**config.mk**
```make
export PLATFORM = ihp-sg13g2
export DESIGN_NAME = det_event_counter
export DESIGN_NICKNAME = d
export VERILOG_FILES = /design/src/rtl/det_event_counter.sv
export SDC_FILE = /design/constraint.sdc
export NUM_CORES = 1
export LEC_CHECK = 0
export CAP_MARGIN = 5
export CORE_MARGIN = 20
export CORE_UTILIZATION = 56
export CTS_BUF_LIST = sg13g2_buf_8
export CTS_CLUSTER_SIZE = 5
export DETAILED_ROUTE_END_ITERATION = 10
export DONT_BUFFER_PORTS = 1
export GPL_TIMING_DRIVEN = 1
export PLACE_DENSITY = 0.75
export SETUP_SLACK_MARGIN = 0.02
export SYNTH_ARGS = -nofsm -noshare
export SYNTH_HDL_FRONTEND = slang
export SYNTH_SLANG_ARGS = --single-unit
```
**constraint.sdc**
```tcl
create_clock -name clk -period 1.15 [get_ports clk]
set_input_delay 0.1725 -clock clk [delete_from_list [all_inputs] [get_ports clk]]
set_output_delay 0.1725 -clock clk [all_outputs]
set_load 0.005 [all_outputs]
```
**src/rtl/det_event_counter.sv**
```systemverilog
`default_nettype none
// ============================================================================
//  Module   : det_event_counter
//  Brief    : Consumes the single-cycle detect flag of a serial 11011
//             detector. Keeps a saturating detection count, stretches each
//             detect into a visible LED pulse, and measures the clock
//             distance between consecutive accepted detections.
//  Revision : 1.0  initial release
// ============================================================================
module det_event_counter #(
    parameter int CNT_W   = 8,
    parameter int STRETCH = 4,
    parameter int GAP_W   = 8
) (
    input  logic             clk,
    input  logic             rst_n,
    input  logic             det_i,
    input  logic             clr_i,
    input  logic             hold_i,
    output logic [CNT_W-1:0] count_o,
    output logic             sat_o,
    output logic             led_o,
    output logic [GAP_W-1:0] gap_o,
    output logic             gap_vld_o
);

    localparam logic [CNT_W-1:0] CNT_MAX      = {CNT_W{1'b1}};
    localparam logic [GAP_W-1:0] GAP_MAX      = {GAP_W{1'b1}};
    localparam logic [7:0]       STRETCH_LOAD = 8'(STRETCH - 1);

    typedef enum logic {S_IDLE = 1'b0, S_ON = 1'b1}     led_state_t;
    typedef enum logic {G_NOREF = 1'b0, G_ARMED = 1'b1} gap_state_t;

    // det_i may be a Mealy output upstream: it only ever feeds register inputs.
    logic accept;
    assign accept = det_i & ~clr_i & ~hold_i;

    // ------------------------------------------------------------------------
    // Saturating detection counter with sticky saturation flag
    // ------------------------------------------------------------------------
    // Count accepted detections; stop at the maximum and flag it.
    always_ff @(posedge clk or negedge rst_n) begin
        if (!rst_n) begin
            count_o <= '0;
            sat_o   <= 1'b0;
        end else if (clr_i) begin
            count_o <= '0;
            sat_o   <= 1'b0;
        end else if (accept) begin
            if (count_o < CNT_MAX) begin
                count_o <= count_o + 1'b1;
                if (count_o == CNT_MAX - 1'b1) begin
                    sat_o <= 1'b1;
                end
            end else begin
                sat_o <= 1'b1;
            end
        end
    end

    // ------------------------------------------------------------------------
    // LED pulse stretcher (responds to det_i even while held)
    // ------------------------------------------------------------------------
    led_state_t led_state, led_state_nxt;
    logic [7:0] timer, timer_nxt;

    // Stretcher state and timer registers.
    always_ff @(posedge clk or negedge rst_n) begin
        if (!rst_n) begin
            led_state <= S_IDLE;
            timer     <= '0;
        end else begin
            led_state <= led_state_nxt;
            timer     <= timer_nxt;
        end
    end

    // Stretcher next state: a new detect reloads rather than accumulates.
    always_comb begin
        led_state_nxt = led_state;
        timer_nxt     = timer;
        if (clr_i) begin
            led_state_nxt = S_IDLE;
            timer_nxt     = '0;
        end else if (det_i) begin
            led_state_nxt = S_ON;
            timer_nxt     = STRETCH_LOAD;
        end else if (led_state == S_ON) begin
            if (timer == 8'd0) begin
                led_state_nxt = S_IDLE;
            end else begin
                timer_nxt = timer - 8'd1;
            end
        end
    end

    assign led_o = (led_state == S_ON);

    // ------------------------------------------------------------------------
    // Inter-detection gap measurement
    // ------------------------------------------------------------------------
    gap_state_t           gap_state, gap_state_nxt;
    logic [GAP_W-1:0]     gap_run, gap_run_nxt;
    logic [GAP_W-1:0]     gap_nxt;
    logic                 gap_vld_nxt;
    logic [GAP_W-1:0]     gap_run_inc;

    // gap_run counts edges since the last accepted detection, so at the
    // next detection gap_run+1 is exactly the edge distance.
    assign gap_run_inc = (gap_run == GAP_MAX) ? GAP_MAX : gap_run + 1'b1;

    // Gap FSM state and measurement registers.
    always_ff @(posedge clk or negedge rst_n) begin
        if (!rst_n) begin
            gap_state <= G_NOREF;
            gap_run   <= '0;
            gap_o     <= '0;
            gap_vld_o <= 1'b0;
        end else begin
            gap_state <= gap_state_nxt;
            gap_run   <= gap_run_nxt;
            gap_o     <= gap_nxt;
            gap_vld_o <= gap_vld_nxt;
        end
    end

    // Gap FSM next state: first detection only arms, later ones publish.
    always_comb begin
        gap_state_nxt = gap_state;
        gap_run_nxt   = hold_i ? gap_run : gap_run_inc;
        gap_nxt       = gap_o;
        gap_vld_nxt   = gap_vld_o;
        if (clr_i) begin
            gap_state_nxt = G_NOREF;
            gap_run_nxt   = '0;
            gap_nxt       = '0;
            gap_vld_nxt   = 1'b0;
        end else if (accept) begin
            gap_run_nxt = '0;
            case (gap_state)
                G_NOREF: begin
                    gap_state_nxt = G_ARMED;
                end
                G_ARMED: begin
                    gap_nxt     = gap_run_inc;
                    gap_vld_nxt = 1'b1;
                end
                default: begin
                    gap_state_nxt = G_NOREF;
                end
            endcase
        end
    end

endmodule
`default_nettype wire

```
# Word-level counts from Yosys, hierarchy flattened
# Index checks and enable logic that the tools add are counted.
[word_totals]
regBits = 36
in_bits = 5
out_inout_bits = 19
elab_cells = 57
[op_classes]
add_sub_neg = 3
magnitude_cmp = 1
n_eq_ne = 5
muxes = 27
n_bitwise = 4
n_reduce_logical = 9
[op_table]
columns = ["cell", "n"]
rows = [
  ["$mux W8", 14],
  ["$add A8 B1 Y8 const B", 2],
  ["$eq A8 B8 Y1 const B", 2],
  ["$mux W1", 13],
  ["$logic_not A8 Y1", 1],
  ["$lt A8 B8 Y1 const B", 1],
  ["$reduce_and A2 Y1", 4],
  ["$sub A8 B1 Y8 const B", 1],
  ["$ne A3 B2 Y1 const B", 2],
  ["$reduce_bool A2 Y1", 3],
  ["$ne A3 B3 Y1 const B", 1],
  ["$reduce_bool A3 Y1", 1],
  ["$and A1 B1 Y1", 2],
  ["$not A1 Y1", 2],
]

# Logic depth before layout (Yosys ltp)
[depth]
ltp_word = 5
depth_mapped = 6

# Worst setup path after synthesis
# No wires, ideal clock.
[synth_timing]
path_type = "register -> register"
from = "register gap_run[0]"
to = "register gap_o[4]"
setup_time_ps = 138
t_arrival_ps = 850
setup_slack_ps = 162
path_stages_with_launch = 5
n_path_buf = 0
synth_period_minus_slack_ps = 988
path_cell_list = "dfrbpq_1 nand4_1 nor3_2 nor2_2 a221oi_1"
[synth_via]
elab_chain_len = 5
[synth_rtl]
columns = ["item", "line_no", "source"]
rows = [
  ["start, declared", "103", "logic [GAP_W-1:0] gap_run, gap_run_nxt;"],
  ["start signal, assigned", "121", "gap_run <= gap_run_nxt;"],
  ["$add A8 B1 Y8 or $eq A8 B8 Y1 (tied branches)", "110", "assign gap_run_inc = (gap_run == GAP_MAX) ? GAP_MAX : gap_run + 1'b1;"],
  ["$mux W8 *", "110", ""],
  ["$mux W8 *", "140", "case (gap_state)"],
  ["$mux W8 *", "138", "end else if (accept) begin"],
  ["$mux W8 *", "133", "if (clr_i) begin"],
  ["end signal, assigned", "122", "gap_o <= gap_nxt;"],
  ["end, declared", "23", "output logic [GAP_W-1:0] gap_o,"],
]
# Every way passes the cells marked *; elsewhere a longest branch is shown, timed or not. The select of a mux whose other input is x is not followed.
# A chain may end at the register's enable or synchronous reset.

# Worst setup path after layout
[layout_timing]
from = "register gap_run[2]"
to = "register gap_run[6]"
[layout_via]
elab_chain_len = 5
[layout_rtl]
columns = ["item", "line_no", "source"]
rows = [
  ["$add A8 B1 Y8 or $eq A8 B8 Y1 (tied branches)", "110", ""],
  ["$mux W8 *", "110", ""],
  ["$mux W8 *", "130", "gap_run_nxt = hold_i ? gap_run : gap_run_inc;"],
  ["$mux W8 *", "138", ""],
  ["$mux W8 *", "133", ""],
]
# Marked as above.

==> flow_metrics.py <==
metrics = {
    "sta": {
        "setup-tns-final_ns": 0,
        "whs_ns": 0.0588,
        "clock_skew_ns": 0.00380,
        "max_clock_freq_ghz": 0.953,
        "final.min_clock_period_ns": 1.05,
        "slew_violations": 0,
        "tightest_slew_ns": 0.254,
        "finalCritPeriodShare": 0.913,
        "slew_headroom": 0.899,
        "setup_viol": 0,
        "rsz0062_at_grt": "false",
        "final_hold_viol_count": 0,
        "drv_fanout": 0,
    },
    "outcome": {
        "outcome": "finished clean",
    },
    "logic_synthesis": {
        "postSynthAreaPerCell_sq_um": 16.4,
        "ys_types": 32,
        "netlist_area_sq_um": 3320,
        "ys_seq_elements": 36,
        "syn_inst": 202,
        "ys_seq_area_frac": 0.531,
        "syn_nets": 207,
        "synthFlopType": "dfrbpq_1",
        "ys_warn_count": 1,
    },
    "placed_design": {
        "placed_area_sq_um": 3300,
        "io_buffers": 0,
        "gp_congestion": 0.497,
        "hpwlAfterDp_um": 3910,
    },
    "floorplanning": {
        "start_util": 0.602,
        "core_sq_um": 5520,
        "die_x_um": 117,
        "ios": 24,
        "dieArea_sq_um": 13700,
        "die_h_um": 117,
        "row_count": 19,
        "nWellTaps": 0,
    },
    "grt": {
        "gr-usage-all-layers": 0.0575,
        "grt_first_pass_wirelength_um": 8860,
        "grt_antenna_before_repair": 0,
        "grt_overflow": 0,
        "grt_pass1_vias": 1471,
        "grt_max_degree": 37,
    },
    "job": {
        "drv_cap": 0,
    },
    "route": {
        "wl_um": 5550,
        "ant_nets": 0,
        "wl_metal2_um": 2740,
        "dr.pass1.iters": 4,
        "wl_metal4_um": 266,
        "viasPerCell": 6.89,
        "vias": 1503,
        "drt_iter0_drc": 63,
        "wire_per_inst_um": 25.4,
        "drc": 0,
        "metal3_length_um": 2510,
    },
    "layout": {
        "layout_commonest_cell": "dfrbpq_1",
        "drive_above_1_share": 0.0642,
        "syn_to_final_growth_pct": 6.72,
        "num-nets-final": 221,
        "stdcell_area_sq_um": 3550,
        "fillers": 272,
        "layout_common_cells": "dfrbpq_1 (36), inv_1 (26), a21oi_1 (24)",
        "n_antenna_cell": 0,
    },
    "critical_path": {
        "worstPathCellList": "nand4_1, buf_4, nor3_1, mux2_1, nor2_1",
        "crit_type": "reg2reg",
        "cp_max_fo": 5,
        "arrival_ns": 1.09,
        "worst_ep_required_time_ns": 1.19,
        "end_kind": "register",
        "crit_slowest_cell": "dfrbpq_1",
        "startpoint_type": "register",
        "cpPeakStageDelay_ns": 0.22,
    },
    "pwr": {
        "vdd_drop_max_mv": 7.05,
        "p_leak_nw": 141,
        "total_power_mw": 2.75,
        "p_per_area_nw_per_um2": 777,
    },
    "clock_tree": {
        "htree_levels": 3,
        "cts.sinks": 36,
        "clk_pin_slew_ns": 0.03,
        "ctsResizeCount": 0,
        "numCtsBuffers": 9,
        "clock_latency_ns": 0.17,
        "cts_tree": "done",
        "max-clock-path-buffers": 2,
        "cts_root_buf": "buf_8",
    },
    "hold_path": {
        "hold_path.class": "in2reg",
    },
}
[critical path: cells and delay by family (launching register included)]
kind	cells	cell delay [ns]
buf+inv	1	0.12
flops	1	0.22
mux	1	0.21
simple gates	3	0.38
[power breakdown]
| group | switching, mW | total (mW) | internal (mW) |
|---|---|---|---|
| Clock | 0.340 | 0.924 | 0.584 |
| Sequential | 0.0180 | 1.75 | 1.74 |
| Combinational | 0.0471 | 0.0769 | 0.0298 |
[final cells by class]
type                            count  area [sq um]  area share
Inverter                           22           120      0.0338
Sequential cell                    36          1760       0.497
Timing Repair Buffer                9          72.6      0.0205
Clock inverter                      4          21.8     0.00614
Multi-Input combinational cell    138          1360       0.382
Clock buffer                        9           212      0.0599
[Yosys cell counts (2+ instances only)]
master	instances	area (sq um)
a221oi_1	7	102
o21ai_1	19	172
and3_1	2	25.4
and4_1	2	29.0
mux2_1	3	54.4
or2_1	6	54.4
nor2_1	20	145
dfrbpq_1	36	1760
buf_4	3	43.5
xnor2_1	3	43.5
nand2b_1	4	36.3
nand4_1	9	98.0
nor3_1	5	45.4
nand3_1	3	27.2
nand2_1	14	102
a21oi_1	24	218
or4_1	2	29.0
inv_1	22	120
nor2b_1	4	36.3
and2_1	2	18.1
[kinds of logic after synthesis]
logic type,share of synthesized area
AO/OA/AOI/OAI,0.159
XOR/XNOR,0.0175
buffers and inverters,0.0612
flip-flops,0.531
multiplexers,0.0164
AND/OR/NAND/NOR,0.215
[per-layer routing]
layer / GRT usage / share of wire / up-vias
Metal1: - / - / 768
Metal2: 0.147 / 0.49 / 687
Metal3: 0.0900 / 0.45 / 46
Metal4: 0 / 0.048 / 2
Metal5: 0 / 0.0049 / -
[metrics by stage]
step	cells	worst slack [ns]	util
finish	218	0.100	0.643
global route	218	0.0717	0.643
CTS	217	0.0407	0.640
detailed placement	204	0.0506	0.598
global placement	204	0.140	0.598
floorplan	202	0.162	-
[flip-flops by register name, indices dropped and copies added, names as in the netlist]
register	flops
led_o	1
count_o	8
sat_o	1
gap_vld_o	1
gap_run	8
gap_state	1
gap_o	8
timer	8
[worst paths after layout]
kind                            startpoint    endpoint  slack, ns  cells past startpoint
worst min register to register       sat_o       sat_o       0.30                      2
worst max register to register  gap_run[2]  gap_run[6]       0.10                      5
max in group asynchronous            rst_n    gap_o[3]       1.02                      0
min in group asynchronous            rst_n    gap_o[6]       0.10                      0
worst max-delay path            gap_run[2]  gap_run[6]       0.10                      5
worst min-delay path                 clr_i    timer[1]       0.06                      1
[repair_timing]
| action | 4_1_cts | 5_1_grt |
|---|---|---|
| setup endpoints to repair | 0 | 1 |
| setup buffers | 0 | 1 |
| hold buffers | 0 | 0 |
No activity file was read; power rests on OpenSTA's default activity.
